### config.mk
export PLATFORM = ihp-sg13g2
export DESIGN_NAME = bfly_unit
export DESIGN_NICKNAME = d
export VERILOG_FILES = /design/src/rtl/bfly_unit.sv
export SDC_FILE = /design/constraint.sdc
export NUM_CORES = 1
export LEC_CHECK = 0
export BUFFER_PORTS_ARGS = -buffer_cell sg13g2_buf_2
export CAP_MARGIN = 25
export CORE_MARGIN = 25
export CORE_UTILIZATION = 35
export CTS_CLUSTER_SIZE = 4
export DETAILED_ROUTE_END_ITERATION = 16
export SYNTH_ARGS = -nofsm -noshare
export SYNTH_HDL_FRONTEND = slang
export SYNTH_SLANG_ARGS = --single-unit
export TNS_END_PERCENT = 5
### constraint.sdc
create_clock -name clk -period 6.2 [get_ports clk]
set_input_delay 0.93 -clock clk [delete_from_list [all_inputs] [get_ports clk]]
set_output_delay 0.93 -clock clk [all_outputs]
set_load 0.02 [all_outputs]
### src/rtl/bfly_unit.sv
// Radix-2 complex butterfly X = A + W*B, Y = A - W*B on Q1.(N-1) operands; SATURATE_EN clamps overflow instead of wrapping.
// Latency 3 cycles, throughput 1 per cycle; sticky ovf flag with synchronous clear (set wins).
// Backpressure: a stage loads when empty or when its successor loads; in_ready drops only with all stages full.
module bfly_unit #(
    parameter int N      = 8,
    parameter int STAGES = 3
) (
    input  logic         clk,
    input  logic         reset,
    input  logic         in_valid,
    output logic         in_ready,
    input  logic [N-1:0] a_re,
    input  logic [N-1:0] a_im,
    input  logic [N-1:0] b_re,
    input  logic [N-1:0] b_im,
    input  logic [N-1:0] w_re,
    input  logic [N-1:0] w_im,
    input  logic         scale,
    output logic         out_valid,
    input  logic         out_ready,
    output logic [N-1:0] x_re,
    output logic [N-1:0] x_im,
    output logic [N-1:0] y_re,
    output logic [N-1:0] y_im,
    output logic         ovf,
    input  logic         ovf_clr
);

    logic [STAGES-1:0] vld_q;
    logic [STAGES-1:0] ld;

    // Stage 1 state: partial products plus carried A and scale
    logic signed [2*N-1:0] m_rr_q, m_ii_q, m_ri_q, m_ir_q;
    logic signed [2*N-1:0] m_rr_d, m_ii_d, m_ri_d, m_ir_d;
    logic        [N-1:0]   s1_are_q, s1_aim_q;
    logic                  s1_scale_q;

    // Stage 2 state: rescaled product P
    logic signed [N+1:0]   p_re_q, p_im_q;
    logic signed [N+1:0]   p_re_d, p_im_d;
    logic        [N-1:0]   s2_are_q, s2_aim_q;
    logic                  s2_scale_q;

    // Stage 3 state: output registers
    logic [N-1:0] x_re_q, x_im_q, y_re_q, y_im_q;
    logic [N-1:0] x_re_d, x_im_d, y_re_d, y_im_d;
    logic         ovf_q;
    logic         ovf_evt;

    always_comb begin
        ld[2] = !vld_q[2] | out_ready;
        ld[1] = !vld_q[1] | ld[2];
        ld[0] = !vld_q[0] | ld[1];
    end

    assign in_ready = ld[0];

    always_comb begin
        logic signed [2*N-1:0] wr_x, wi_x, br_x, bi_x;
        wr_x   = {{N{w_re[N-1]}}, w_re};
        wi_x   = {{N{w_im[N-1]}}, w_im};
        br_x   = {{N{b_re[N-1]}}, b_re};
        bi_x   = {{N{b_im[N-1]}}, b_im};
        m_rr_d = wr_x * br_x;
        m_ii_d = wi_x * bi_x;
        m_ri_d = wr_x * bi_x;
        m_ir_d = wi_x * br_x;
    end

    // Full 2N+1-bit sums, then arithmetic shift by N-1 keeps N+2 bits (truncation toward -inf)
    always_comb begin
        logic signed [2*N:0] pr_full, pi_full;
        pr_full = {m_rr_q[2*N-1], m_rr_q} - {m_ii_q[2*N-1], m_ii_q};
        pi_full = {m_ri_q[2*N-1], m_ri_q} + {m_ir_q[2*N-1], m_ir_q};
        p_re_d  = (N+2)'(pr_full >>> (N-1));
        p_im_d  = (N+2)'(pi_full >>> (N-1));
    end

    // Reduce an N+2-bit value to N bits; bit N of the result flags out-of-range
    function automatic logic [N:0] fit(input logic signed [N+1:0] v);
        logic oor;
        logic [N-1:0] r;
        oor = !((v[N+1:N-1] == 3'b000) || (v[N+1:N-1] == 3'b111));
`ifdef SATURATE_EN
        if (oor)
            r = v[N+1] ? {1'b1, {(N-1){1'b0}}} : {1'b0, {(N-1){1'b1}}};
        else
            r = v[N-1:0];
`else
        r = v[N-1:0];
`endif
        return {oor, r};
    endfunction

    always_comb begin
        logic signed [N+1:0] a_re_x, a_im_x, sx_re, sx_im, sy_re, sy_im;
        logic [N:0] fxr, fxi, fyr, fyi;
        a_re_x = {{2{s2_are_q[N-1]}}, s2_are_q};
        a_im_x = {{2{s2_aim_q[N-1]}}, s2_aim_q};
        sx_re  = a_re_x + p_re_q;
        sx_im  = a_im_x + p_im_q;
        sy_re  = a_re_x - p_re_q;
        sy_im  = a_im_x - p_im_q;
        if (s2_scale_q) begin
            sx_re = sx_re >>> 1;
            sx_im = sx_im >>> 1;
            sy_re = sy_re >>> 1;
            sy_im = sy_im >>> 1;
        end
        fxr     = fit(sx_re);
        fxi     = fit(sx_im);
        fyr     = fit(sy_re);
        fyi     = fit(sy_im);
        x_re_d  = fxr[N-1:0];
        x_im_d  = fxi[N-1:0];
        y_re_d  = fyr[N-1:0];
        y_im_d  = fyi[N-1:0];
        ovf_evt = fxr[N] | fxi[N] | fyr[N] | fyi[N];
    end

    always_ff @(posedge clk or negedge reset) begin
        if (!reset) begin
            vld_q      <= '0;
            m_rr_q     <= '0;
            m_ii_q     <= '0;
            m_ri_q     <= '0;
            m_ir_q     <= '0;
            s1_are_q   <= '0;
            s1_aim_q   <= '0;
            s1_scale_q <= 1'b0;
            p_re_q     <= '0;
            p_im_q     <= '0;
            s2_are_q   <= '0;
            s2_aim_q   <= '0;
            s2_scale_q <= 1'b0;
            x_re_q     <= '0;
            x_im_q     <= '0;
            y_re_q     <= '0;
            y_im_q     <= '0;
            ovf_q      <= 1'b0;
        end else begin
            if (ld[0]) begin
                vld_q[0] <= in_valid;
                if (in_valid) begin
                    m_rr_q     <= m_rr_d;
                    m_ii_q     <= m_ii_d;
                    m_ri_q     <= m_ri_d;
                    m_ir_q     <= m_ir_d;
                    s1_are_q   <= a_re;
                    s1_aim_q   <= a_im;
                    s1_scale_q <= scale;
                end
            end
            if (ld[1]) begin
                vld_q[1] <= vld_q[0];
                if (vld_q[0]) begin
                    p_re_q     <= p_re_d;
                    p_im_q     <= p_im_d;
                    s2_are_q   <= s1_are_q;
                    s2_aim_q   <= s1_aim_q;
                    s2_scale_q <= s1_scale_q;
                end
            end
            if (ld[2]) begin
                vld_q[2] <= vld_q[1];
                if (vld_q[1]) begin
                    x_re_q <= x_re_d;
                    x_im_q <= x_im_d;
                    y_re_q <= y_re_d;
                    y_im_q <= y_im_d;
                end
            end
            if (ld[2] && vld_q[1] && ovf_evt)
                ovf_q <= 1'b1;
            else if (ovf_clr)
                ovf_q <= 1'b0;
        end
    end

    assign out_valid = vld_q[2];
    assign x_re      = x_re_q;
    assign x_im      = x_im_q;
    assign y_re      = y_re_q;
    assign y_im      = y_im_q;
    assign ovf       = ovf_q;

endmodule

==> parameters.txt, run 1 <==
Parameter                              Value

Clocking
  CTS tree    built
  Clk buf depth    3
  Hold-fix buffers at CTS    0
  Number of sinks driven by the clock tree    approximately 150
  TritonCTS buffer count    49
  H-tree Lvls    5
  Clock insertion delay at the later pin of the skew report    approximately 0.29 ns
  Root Driver    sg13g2_buf_16
  Reg clk slew, reported paths    ~0.020 ns
  Postcts setup bufs    0
  Cells resized by post-CTS repair    0

Setup path
  Category of the worst setup path launch point    input pin
  Top fanout value on the critical path    7
  FF-to-FF setup slack    about 3.3 ns
  Endpoint class of the critical path    flip-flop
  Startpoint of the worst register-to-register path    p_re_q[0]$_DFFE_PN0P_
  Data required time at the worst endpoint    approximately 6.4 ns
  Worst Path Class, Setup    input pin to flip-flop
  Worst Path Arrival    approximately 4.4 ns
  Destination of the worst register-to-register timing path    ovf$_DFFE_PN0P_
  Worst reg-to-reg path cell count    17

Logic synthesis
  Register bit total from synthesis    between 150 and 200
  Portion of synthesized cell area occupied by the leading cell type    between 10% and 20%
  Synthesized Nets    3398
  Mapped Cells    roughly 3300
  Compound-Gate Fraction of Synth Area    21.62%
  Portion of netlist area occupied by mux cells    a little under 3%
  Cell types occupying the most area after synthesis    sg13g2_dfrbpq_1 (19%), sg13g2_xnor2_1 (14%), sg13g2_o21ai_1 (10%)
  Syn. warnings    1
  Dominant combinational cell family by area after synthesis    simple AND/OR/NAND/NOR gates
  Avg Inst Size Synth    about 12 µm²
  Simple-Gate Fraction of Synth Area    roughly 28%
  Share of synthesized area occupied by flip-flops and latches    between 15 and 20%
  Dominant cell type by area after synthesis    sg13g2_dfrbpq_1
  Cell area after synthesis    just under 0.04 mm²
  XOR/XNOR share of the synthesized area    a little under a fifth
  Number of different library cells in the post-synthesis netlist    35

Min path
  Destination of the worst hold path    y_re[6]$_DFFE_PN0P_
  Startpoint of the most critical hold path    y_re[6]$_DFFE_PN0P_
  Hold depth    2
  Worst Hold Class    flip-flop to flip-flop

Job
  MaxCap Viol Count    0

GRT
  Global routing usage summed across all routing layers    about 7.2%
  Initial antenna violation count    0
  Largest net degree at the start of global routing    17
  Global-route wire length before repair    130000 µm
  Via count of the first global-routing pass    between 20000 and 25000
  Leftover overflow at the end of global routing    0

Status
  Run status    finished with violations
  Violated checks    max-fanout violations

Drt
  First-pass iteration count of the detailed router    5
  Antenna viol nets, final    0
  Iteration-0 DRC count of the detailed router    between 1000 and 1500
  Detailed-route via count    ~21000
  DRT Wirelength    about 84000 µm
  Routed wirelength normalized by instance count    24.69 µm
  Ratio of routed vias to standard cells    roughly 6.3
  Number of remaining DRC errors    0

Layout
  Post-layout nets    3434
  Number of antenna cells inserted    0
  Final design utilization    a little over a third
  Most used cells in the layout excluding fill and tap cells    sg13g2_nand2_1 (518), sg13g2_o21ai_1 (433), sg13g2_xnor2_1 (383), sg13g2_nor2_1 (258), sg13g2_buf_1 (242)
  Leading cell type in the layout, fill and taps excluded    sg13g2_nand2_1
  Fraction of final layout cells with drive strength greater than 1    around 4.5%
  Area growth, synth to finish    3.667%

Power and ir drop
  Total power consumption of the routed design    between 0.007 and 0.008 W
  Leakage Power    ~4600 nW
  Worst supply voltage drop on vdd    between 3 and 4 mV
  Power Dens Cells    about 180 mW/mm²

STA
  Setup TNS    0 ns
  Post-Route Skew    around 0.010 ns
  Achievable Freq    233.9 MHz
  Number of endpoints failing setup at the final stage    0
  RSZ-0062 raised after global routing    no
  Final Hold Slack    about 0.28 ns
  Max-fanout violation count    1
  Number of pins with negative max-slew slack in the final report    0
  Share of the clock period used by the worst path    between 60% and 70%
  Minimum period implied by the final worst setup slack    roughly 4.3 ns
  Hold violation count in the final report    0
  Actual transition at the worst max-transition pin    around 0.63 ns
  Worst slew margin    between 70% and 80%

Floorplan
  Height of the chip    just under 400 µm
  Area of the die    roughly 0.15 mm²
  Initial Utilization    about a third
  Top-level I/O count    89
  TAP cells    0
  Floorplan core area    around 0.11 mm²
  Standard-cell row count    slightly below 90
  Die X    384.6 µm

Place
  Port Buffer Count    about 90
  Half-perimeter wire length of the detailed placement result    about 69000 µm
  Placer congestion estimate    approximately 0.51
[report_power, final]
part	total [W]	internal [W]	switching (W)
registers	0.00210	0.00188	0.000222
logic	0.00347	0.00144	0.00203
clock network	0.00157	0.00115	0.000418
total	0.00714	0.00447	0.00267
[stage by stage]
| stage | cell area (µm²) | cells | setup slack, ns |
|---|---|---|---|
| after floorplan | 39180 | 3344 | 2.610 |
| after global placement | 38370 | 3329 | 1.776 |
| after detailed placement | 38370 | 3329 | 1.707 |
| after CTS | 40620 | 3384 | 2.008 |
| after global routing | 40620 | 3384 | 1.622 |
| final | 40620 | 3384 | 1.925 |
[area by class of cell]
type / instances / area [µm²]
clock inverters: 6 / 32.66
inverters: 114 / 627.8
fillers: 7337 / 70510
multi-input cells: 2731 / 27640
clock buffers: 49 / 2223
repair buffers: 330 / 2555
flip-flops and latches: 154 / 7544
[flip-flops by register name, summed over array words and instances (netlist names), 10 cells and up]
register,cells
p_im_q,10
m_ri_q,16
m_rr_q,16
p_re_q,10
m_ir_q,16
m_ii_q,16
[worst max-delay path by stage]
stage | slack, ns | end | from
6_report | 1.92 | m_ir_q[14]$_DFFE_PN0P_ | b_re[7]
4_1_cts | 2.01 | m_ir_q[14]$_DFFE_PN0P_ | b_re[7]
2_1_floorplan | 2.61 | m_ii_q[14]$_DFFE_PN0P_ | w_im[1]
3_3_place_gp | 1.78 | m_ri_q[14]$_DFFE_PN0P_ | w_re[2]
3_5_place_dp | 1.71 | m_ir_q[14]$_DFFE_PN0P_ | b_re[7]
5_1_grt | 1.62 | m_ir_q[14]$_DFFE_PN0P_ | b_re[7]
[cells by family (layout without fill, tap and decap cells)]
| logic type | count (synthesis) | in the layout |
|---|---|---|
| mux | 64 | 64 |
| compound gates | 856 | 856 |
| flops | 154 | 154 |
| buf+inv | 459 | 499 |
| xor+xnor | 495 | 495 |
| simple gates | 1316 | 1316 |
[per-layer routing]
layer / part of all wire, % / GRT usage (%) / wire length [µm]
Metal5: 0.17 / 0 / 146
Metal4: 3.3 / 0.06228 / 2773
Metal3: 48 / 12.69 / 40470
Metal2: 48 / 16.19 / 40150
[worst max-delay path: stages]
cell,delay (ns)
sg13g2_buf_2,0.09
sg13g2_buf_1,0.16
sg13g2_buf_1,0.21
sg13g2_buf_1,0.20
sg13g2_buf_1,0.16
sg13g2_buf_1,0.18
sg13g2_nand2b_1,0.14
sg13g2_xnor2_1,0.14
sg13g2_xnor2_1,0.12
sg13g2_xnor2_1,0.14
sg13g2_xor2_1,0.27
sg13g2_or3_1,0.17
sg13g2_nand3_1,0.09
sg13g2_o21ai_1,0.11
sg13g2_nand2_2,0.16
sg13g2_o21ai_1,0.17
sg13g2_nand4_1,0.15
sg13g2_a22oi_1,0.18
sg13g2_a21o_1,0.15
sg13g2_a221oi_1,0.15
sg13g2_o21ai_1,0.15
sg13g2_xnor2_1,0.11
sg13g2_mux2_1,0.10
[cell usage after synthesis]
| cell type | number |
|---|---|
| sg13g2_nand2_1 | 518 |
| sg13g2_o21ai_1 | 433 |
| sg13g2_xnor2_1 | 383 |
| sg13g2_nor2_1 | 258 |
| sg13g2_buf_1 | 231 |
| sg13g2_a21oi_1 | 213 |
| sg13g2_dfrbpq_1 | 154 |
| sg13g2_inv_1 | 112 |
| sg13g2_xor2_1 | 112 |
| sg13g2_nand2b_1 | 109 |
| sg13g2_a22oi_1 | 82 |
| sg13g2_and2_1 | 79 |
| sg13g2_nand3_1 | 77 |
| sg13g2_a21o_1 | 76 |
| sg13g2_mux2_1 | 64 |
| sg13g2_nor3_1 | 62 |
| sg13g2_nor2b_1 | 60 |
| sg13g2_buf_2 | 52 |
| sg13g2_a221oi_1 | 51 |
| sg13g2_or2_1 | 51 |
| sg13g2_buf_4 | 31 |
| sg13g2_buf_8 | 29 |
| sg13g2_nand4_1 | 28 |
| sg13g2_nand3b_1 | 17 |
| sg13g2_nor4_1 | 16 |
| sg13g2_and3_1 | 14 |
| sg13g2_or3_1 | 10 |
| sg13g2_nand2_2 | 9 |
| sg13g2_and4_1 | 4 |
| sg13g2_buf_16 | 2 |
| sg13g2_nand2b_2 | 2 |
| sg13g2_or4_1 | 2 |
| sg13g2_a21oi_2 | 1 |
| sg13g2_inv_2 | 1 |
| sg13g2_inv_4 | 1 |
Note: power is estimated with default switching activity, not from simulation.
==> run 2, diff against run 1 <==
ABC_AREA = 1   (was not set)
clock period = 4.4 ns   (was 6.2 ns; I/O delays follow)
==> parameters.txt, run 2 <==
Parameter                              Value

GRT
  Via count of the first global-routing pass    16610 (-20%)
  Global-route wire length before repair    97980 µm (-25%)
  Initial antenna violation count    0 (unchanged)
  Global routing usage summed across all routing layers    6.276% (-0.89 points)
  Leftover overflow at the end of global routing    0 (unchanged)
  Largest net degree at the start of global routing    17 (unchanged)

Clocking
  Postcts setup bufs    0 (unchanged)
  Hold-fix buffers at CTS    0 (unchanged)
  Root Driver    sg13g2_buf_16
  CTS tree    built
  H-tree Lvls    5 (unchanged)
  Clock insertion delay at the later pin of the skew report    0.29 ns (about the same)
  Reg clk slew, reported paths    0.02 ns (about the same)
  Number of sinks driven by the clock tree    154 (unchanged)
  Cells resized by post-CTS repair    0 (unchanged)
  TritonCTS buffer count    49 (unchanged)
  Clk buf depth    3 (unchanged)

STA
  Number of endpoints failing setup at the final stage    0 (unchanged)
  Post-Route Skew    0.01097 ns (+0.0009684 ns)
  Actual transition at the worst max-transition pin    0.2754 ns (-0.3512 ns)
  Final Hold Slack    0.2821 ns (+0.002055 ns)
  Setup TNS    0 ns (unchanged)
  Number of pins with negative max-slew slack in the final report    0 (unchanged)
  Worst slew margin    89.02% (+14 points)
  Max-fanout violation count    1 (unchanged)
  Hold violation count in the final report    0 (unchanged)
  Share of the clock period used by the worst path    around three quarters
  RSZ-0062 raised after global routing    no
  Minimum period implied by the final worst setup slack    3.256 ns
  Achievable Freq    307.1 MHz

Job
  MaxCap Viol Count    0 (unchanged)

Layout
  Fraction of final layout cells with drive strength greater than 1    7.658% (+3.2 points)
  Leading cell type in the layout, fill and taps excluded    sg13g2_nand2_1
  Most used cells in the layout excluding fill and tap cells    sg13g2_nand2_1 (538), sg13g2_xnor2_1 (385), sg13g2_inv_1 (285), sg13g2_nor2_1 (263), sg13g2_a21oi_1 (207)
  Area growth, synth to finish    6.621%
  Post-layout nets    2936 (-15%)
  Number of antenna cells inserted    0 (unchanged)
  Number of fillers in the final layout    6090 (-17%)

Logic synthesis
  Syn. warnings    1 (unchanged)
  Synthesized Nets    2791 (-18%)
  Portion of synthesized cell area occupied by the leading cell type    23.06% (+3.8 points)
  Avg Inst Size Synth    11.95 µm² (+2.0%)
  Predominant post-synthesis flop cell    sg13g2_dfrbpq_1
  Dominant cell type by area after synthesis    sg13g2_dfrbpq_1
  Cell area after synthesis    0.03272 mm² (-16%)
  Share of synthesized area occupied by flip-flops and latches    23.06% (+3.8 points)
  Register bit total from synthesis    154 (unchanged)
  Number of different library cells in the post-synthesis netlist    33 (-5.7%)
  Count leader, synth    sg13g2_nand2_1
  Most common library cells after synthesis    sg13g2_nand2_1 (538), sg13g2_xnor2_1 (385), sg13g2_inv_1 (279), sg13g2_nor2_1 (263), sg13g2_a21oi_1 (207)
  Mapped Cells    2737 (-18%)
  Cell types occupying the most area after synthesis    sg13g2_dfrbpq_1 (23%), sg13g2_xnor2_1 (17%), sg13g2_nand2_1 (12%)

Drt
  Detailed-route via count    16260 (-24%)
  Routed Metal2 length    29960 µm (-25%)
  DRT Wirelength    61090 µm (-27%)
  Ratio of routed vias to standard cells    5.633 (-11%)
  Routed wirelength normalized by instance count    21.17 µm (-14%)
  Iteration-0 DRC count of the detailed router    632 (-48%)
  Routed length on Metal3    29930 µm (-26%)
  First-pass iteration count of the detailed router    5 (unchanged)
  Number of remaining DRC errors    0 (unchanged)
  Antenna viol nets, final    0 (unchanged)
  Metal4 WL    1199 µm (-57%)

Setup path
  Worst Path Class, Setup    input pin to flip-flop
  Data required time at the worst endpoint    4.56 ns (-1.81 ns)
  Category of the worst setup path launch point    input pin
  Worst Path Arrival    3.42 ns (-1.02 ns)
  Endpoint class of the critical path    flip-flop
  Top fanout value on the critical path    8 (+1)
  Kind of cell adding the most delay to the critical path    simple AND/OR/NAND/NOR gates
  Most Frequent Cell on Critical Path    sg13g2_nand2_1
  Delay of the slowest critical-path stage    0.22 ns (-0.05 ns)
  CP max-delay cell    sg13g2_buf_1
  Count of buffer and inverter cells on the critical path    3 (-3)

Floorplan
  Top-level I/O count    89 (unchanged)
  Height of the chip    355.8 µm (-7.5%)
  Initial Utilization    35.44% (+0.18 points)
  Die X    355.8 µm (-7.5%)
  Area of the die    0.1266 mm² (-14%)
  Floorplan core area    0.09232 mm² (-17%)
  TAP cells    0 (unchanged)
  Standard-cell row count    80 (-9.1%)

Min path
  Worst Hold Class    flip-flop to flip-flop

Place
  Port Buffer Count    88 (unchanged)
  Half-perimeter wire length of the detailed placement result    51260 µm (-26%)
  Placer congestion estimate    0.5070 (-1.1%)

Power and ir drop
  Worst supply voltage drop on vdd    11.11 mV (+220%)
  Leakage Power    3748 nW (-18%)
  Power Dens Cells    285.0 mW/mm² (+62%)

Status
  Run status    finished with violations
  Violated checks    max-fanout violations
[run 2: layout make-up]
| cell class | count | area [µm²] | share of cell area [%] |
|---|---|---|---|
| clock buffer | 49 | 2223 | 6.371 |
| clock inverter | 6 | 32.66 | 0.09362 |
| inverter | 292 | 1655 | 4.743 |
| multi-input combinational | 2163 | 21660 | 62.08 |
| sequential | 154 | 7544 | 21.63 |
| timing repair buffer | 222 | 1773 | 5.081 |
[run 2: final timing paths]
| check | startpoint | end | slack [ns] | cells past startpoint |
|---|---|---|---|---|
| max | w_re[3] | m_ri_q[14]$_DFFE_PN0P_ | 1.14 | 28 |
| min in group asynchronous | reset | m_rr_q[14]$_DFFE_PN0P_ | 0.77 | 2 |
| min reg2reg | s1_are_q[0]$_DFFE_PN0P_ | s2_are_q[0]$_DFFE_PN0P_ | 0.28 | 2 |
| max in group asynchronous | reset | m_ri_q[7]$_DFFE_PN0P_ | 2.79 | 5 |
| min | s1_are_q[0]$_DFFE_PN0P_ | s2_are_q[0]$_DFFE_PN0P_ | 0.28 | 2 |
| max reg2reg | p_im_q[1]$_DFFE_PN0P_ | ovf$_DFFE_PN0P_ | 2.04 | 21 |
[run 2: worst register-to-register path, stage delays in order (launching register included)]
cell	delay, ns
sg13g2_dfrbpq_1	0.24
sg13g2_xor2_1	0.20
sg13g2_inv_1	0.07
sg13g2_o21ai_1	0.14
sg13g2_nand2_1	0.08
sg13g2_o21ai_1	0.08
sg13g2_nand2_1	0.08
sg13g2_o21ai_1	0.08
sg13g2_nand2_1	0.08
sg13g2_o21ai_1	0.07
sg13g2_nand2_1	0.07
sg13g2_o21ai_1	0.07
sg13g2_nand2_1	0.07
sg13g2_o21ai_1	0.07
sg13g2_nand2_1	0.10
sg13g2_o21ai_1	0.07
sg13g2_xor2_1	0.13
sg13g2_a21o_1	0.14
sg13g2_a221oi_1	0.13
sg13g2_nand4_1	0.14
sg13g2_nand2_1	0.08
sg13g2_o21ai_1	0.05
[run 2: per-stage QoR]
step / instance area, µm² / worst slack (ns) / utilization (%) / power [W] / cells
6_report: 34890 / 1.144 / 37.79 / 0.009942 / 2886
5_1_grt: 34890 / 0.8492 / 37.79 / 0.01069 / 2886
4_1_cts: 34890 / 1.187 / 37.79 / 0.009989 / 2886
3_5_place_dp: 32630 / 0.8799 / 35.35 / 0.007770 / 2831
3_3_place_gp: 32630 / 0.9367 / 35.35 / 0.007706 / 2831
2_1_floorplan: 32720 / 1.577 / - / 0.006781 / 2737
[run 2: routing by layer]
| layer | part of all wire [%] | vias to the layer above | track usage, % |
|---|---|---|---|
| Metal1 | - | 8949 | - |
| Metal2 | 49 | 7126 | 13.86 |
| Metal3 | 49 | 181 | 11.38 |
| Metal4 | 2.0 | 0 | 0.06316 |
| Metal5 | 0 | - | 0 |
[run 2: cell families (layout without fill, tap and decap cells)]
family	after synthesis	count (layout)	synth area share [%]
and+or+nand+nor	1141	1141	27.62
xor gates and xnor gates	532	532	23.60
AOI/OAI and AO/OA	466	466	13.64
buffers and inverters	420	569	10.75
DFF	154	154	23.06
muxes	24	24	1.331
[run 2: power by group]
group / switching, W / internal [W]
Clock: 0.000568 / 0.00161
Combinational: 0.00278 / 0.00203
Sequential: 0.000280 / 0.00266
Total: 0.00363 / 0.00631
==> run 3, diff against run 2 <==
clock period = 2.89 ns   (was 4.4 ns; I/O delays follow)
==> parameters.txt, run 3 (synthesized netlist as in run 2, its figures left out) <==
Parameter                              Value

Status
  Run status    finished with violations
  Violated checks    max-fanout violations

Setup path
  Data required time at the worst endpoint    3.05 ns (-1.51 ns)
  Worst setup path startpoint    w_im[2]
  Worst Path Class, Setup    input pin to flip-flop
  FF-to-FF setup slack    0.58 ns (-1.46 ns)
  Destination of the worst register-to-register timing path    ovf$_DFFE_PN0P_
  Top fanout value on the critical path    4 (-4)
  Worst Path Arrival    2.77 ns (-0.65 ns)
  Endpoint class of the critical path    flip-flop
  Startpoint of the worst register-to-register path    p_im_q[1]$_DFFE_PN0P_
  Category of the worst setup path launch point    input pin
  Worst reg-to-reg path cell count    21 (unchanged)

Floorplan
  Floorplan core area    0.09232 mm² (unchanged)
  TAP cells    0 (unchanged)
  Standard-cell row count    80 (unchanged)
  Initial Utilization    35.44% (unchanged)
  Die X    355.8 µm (unchanged)
  Height of the chip    355.8 µm (unchanged)
  Area of the die    0.1266 mm² (unchanged)
  Top-level I/O count    89 (unchanged)

Layout
  Post-layout nets    3205 (+9.2%)
  Fraction of final layout cells with drive strength greater than 1    9.128% (+1.5 points)
  Most used cells in the layout excluding fill and tap cells    sg13g2_nand2_1 (534), sg13g2_xnor2_1 (385), sg13g2_buf_1 (345), sg13g2_inv_1 (285), sg13g2_nor2_1 (262)
  Number of antenna cells inserted    0 (unchanged)
  Register cell area after layout    0.007544 mm² (unchanged)
  Final design utilization    40.46% (+2.7 points)
  Area growth, synth to finish    14.16%
  Multi-input gate area in the final layout    0.02170 mm² (+0.18%)
  Number of fillers in the final layout    5935 (-2.5%)
  Leading cell type in the layout, fill and taps excluded    sg13g2_nand2_1

Drt
  Routed wirelength normalized by instance count    20.05 µm (-5.3%)
  Detailed-route via count    16980 (+4.5%)
  First-pass iteration count of the detailed router    4 (-1)
  DRT Wirelength    63250 µm (+3.5%)
  Iteration-0 DRC count of the detailed router    646 (+2.2%)
  Number of remaining DRC errors    0 (unchanged)
  Ratio of routed vias to standard cells    5.383 (-4.4%)
  Antenna viol nets, final    0 (unchanged)

Power and ir drop
  Leakage Power    3632 nW (-3.1%)
  Worst supply voltage drop on vdd    14.99 mV (+35%)
  Total power consumption of the routed design    0.01592 W (+60%)
  Power Dens Cells    426.2 mW/mm² (+50%)

Min path
  Hold depth    2 (unchanged)
  Destination of the worst hold path    s2_are_q[0]$_DFFE_PN0P_
  Worst Hold Class    flip-flop to flip-flop
  Startpoint of the most critical hold path    s1_are_q[0]$_DFFE_PN0P_

Place
  Port Buffer Count    88 (unchanged)
  Half-perimeter wire length of the detailed placement result    53380 µm (+4.1%)
  Placer congestion estimate    0.5086 (+0.32%)

Clocking
  H-tree Lvls    5 (unchanged)
  CTS tree    built
  Number of sinks driven by the clock tree    154 (unchanged)
  Reg clk slew, reported paths    0.02 ns (about the same)
  TritonCTS buffer count    49 (unchanged)
  Clock insertion delay at the later pin of the skew report    0.29 ns (about the same)
  Root Driver    sg13g2_buf_16
  Clk buf depth    3 (unchanged)
  Hold-fix buffers at CTS    0 (unchanged)

STA
  Share of the clock period used by the worst path    approximately nine tenths
  Final Hold Slack    0.2835 ns (+0.001325 ns)
  Hold violation count in the final report    0 (unchanged)
  Achievable Freq    383.2 MHz
  Worst slew margin    87.24% (-1.8 points)
  Number of endpoints failing setup at the final stage    0 (unchanged)
  Setup TNS    0 ns (unchanged)
  Post-Route Skew    0.01363 ns (+0.002653 ns)
  Actual transition at the worst max-transition pin    0.3200 ns (+0.04459 ns)
  Max-fanout violation count    1 (unchanged)
  RSZ-0062 raised after global routing    yes
  Number of pins with negative max-slew slack in the final report    0 (unchanged)
  Minimum period implied by the final worst setup slack    between 2 and 3 ns

GRT
  Leftover overflow at the end of global routing    0 (unchanged)
  Via count of the first global-routing pass    17390 (+4.7%)
  Global-route wire length before repair    102700 µm (+4.8%)
  Global routing usage summed across all routing layers    6.564% (+0.29 points)
  Initial antenna violation count    0 (unchanged)
  Largest net degree at the start of global routing    17 (unchanged)

Job
  MaxCap Viol Count    0 (unchanged)
## run 3: worst max path at each step
stage | cells past startpoint | slack (ns) | to
2_1_floorplan | 24 | 0.29 | m_ri_q[14]$_DFFE_PN0P_
3_3_place_gp | 25 | -0.009 | m_ir_q[15]$_DFFE_PN0P_
3_5_place_dp | 25 | -0.05 | m_ir_q[15]$_DFFE_PN0P_
4_1_cts | 25 | 0.26 | m_ir_q[15]$_DFFE_PN0P_
5_1_grt | 26 | -0.04 | m_ir_q[15]$_DFFE_PN0P_
6_report | 24 | 0.28 | m_ir_q[15]$_DFFE_PN0P_
## run 3: what timing repair did
action | CTS | global route
gates resized for setup | 0 | 19
setup buffers | 0 | 13
setup endpoints to repair | 0 | 8
## run 3: per-layer routing
layer	track usage (%)	vias up	wire length, µm
Metal5	0	-	0
Metal2	14.89	7331	31870
Metal3	11.64	163	30430
Metal1	-	9489	-
Metal4	0	0	953
## run 3: stage by stage
step | cells | setup WS (ns) | area [µm²]
CTS | 3142 | 0.2596 | 37170
floorplan | 2737 | 0.2940 | 32720
global placement | 3087 | -0.008923 | 34910
finish | 3155 | 0.2805 | 37350
global route | 3155 | -0.03619 | 37350
detailed placement | 3087 | -0.05095 | 34910
## run 3: layout make-up
cell class                 instances  area share, %
inverter                         292          4.430
timing repair buffer             491          11.24
sequential                       154          20.20
multi-input combinational       2163          58.09
clock inverter                     6        0.08744
clock buffer                      49          5.951
## run 3: where the power goes
part	total (W)	internal, W	switching [W]
clock	0.00333	0.00246	0.000867
sequential	0.00447	0.00405	0.000422
combinational	0.00811	0.00366	0.00445
## run 3: critical path: stages
cell,delay [ns]
sg13g2_buf_2,0.11
sg13g2_nand2_1,0.11
sg13g2_xnor2_1,0.13
sg13g2_xnor2_1,0.13
sg13g2_xnor2_1,0.14
sg13g2_xor2_1,0.16
sg13g2_xnor2_1,0.20
sg13g2_xnor2_1,0.15
sg13g2_xnor2_1,0.13
sg13g2_xor2_1,0.16
sg13g2_xnor2_1,0.11
sg13g2_nand2_1,0.06
sg13g2_nand2_2,0.05
sg13g2_nand2_1,0.05
sg13g2_nand2_2,0.06
sg13g2_nand2_2,0.04
sg13g2_nand2_2,0.05
sg13g2_nand2_1,0.03
sg13g2_nand2_1,0.08
sg13g2_nand2_2,0.05
sg13g2_nand2_1,0.05
sg13g2_nand2_1,0.05
sg13g2_nand3_1,0.17
sg13g2_nand2_1,0.06
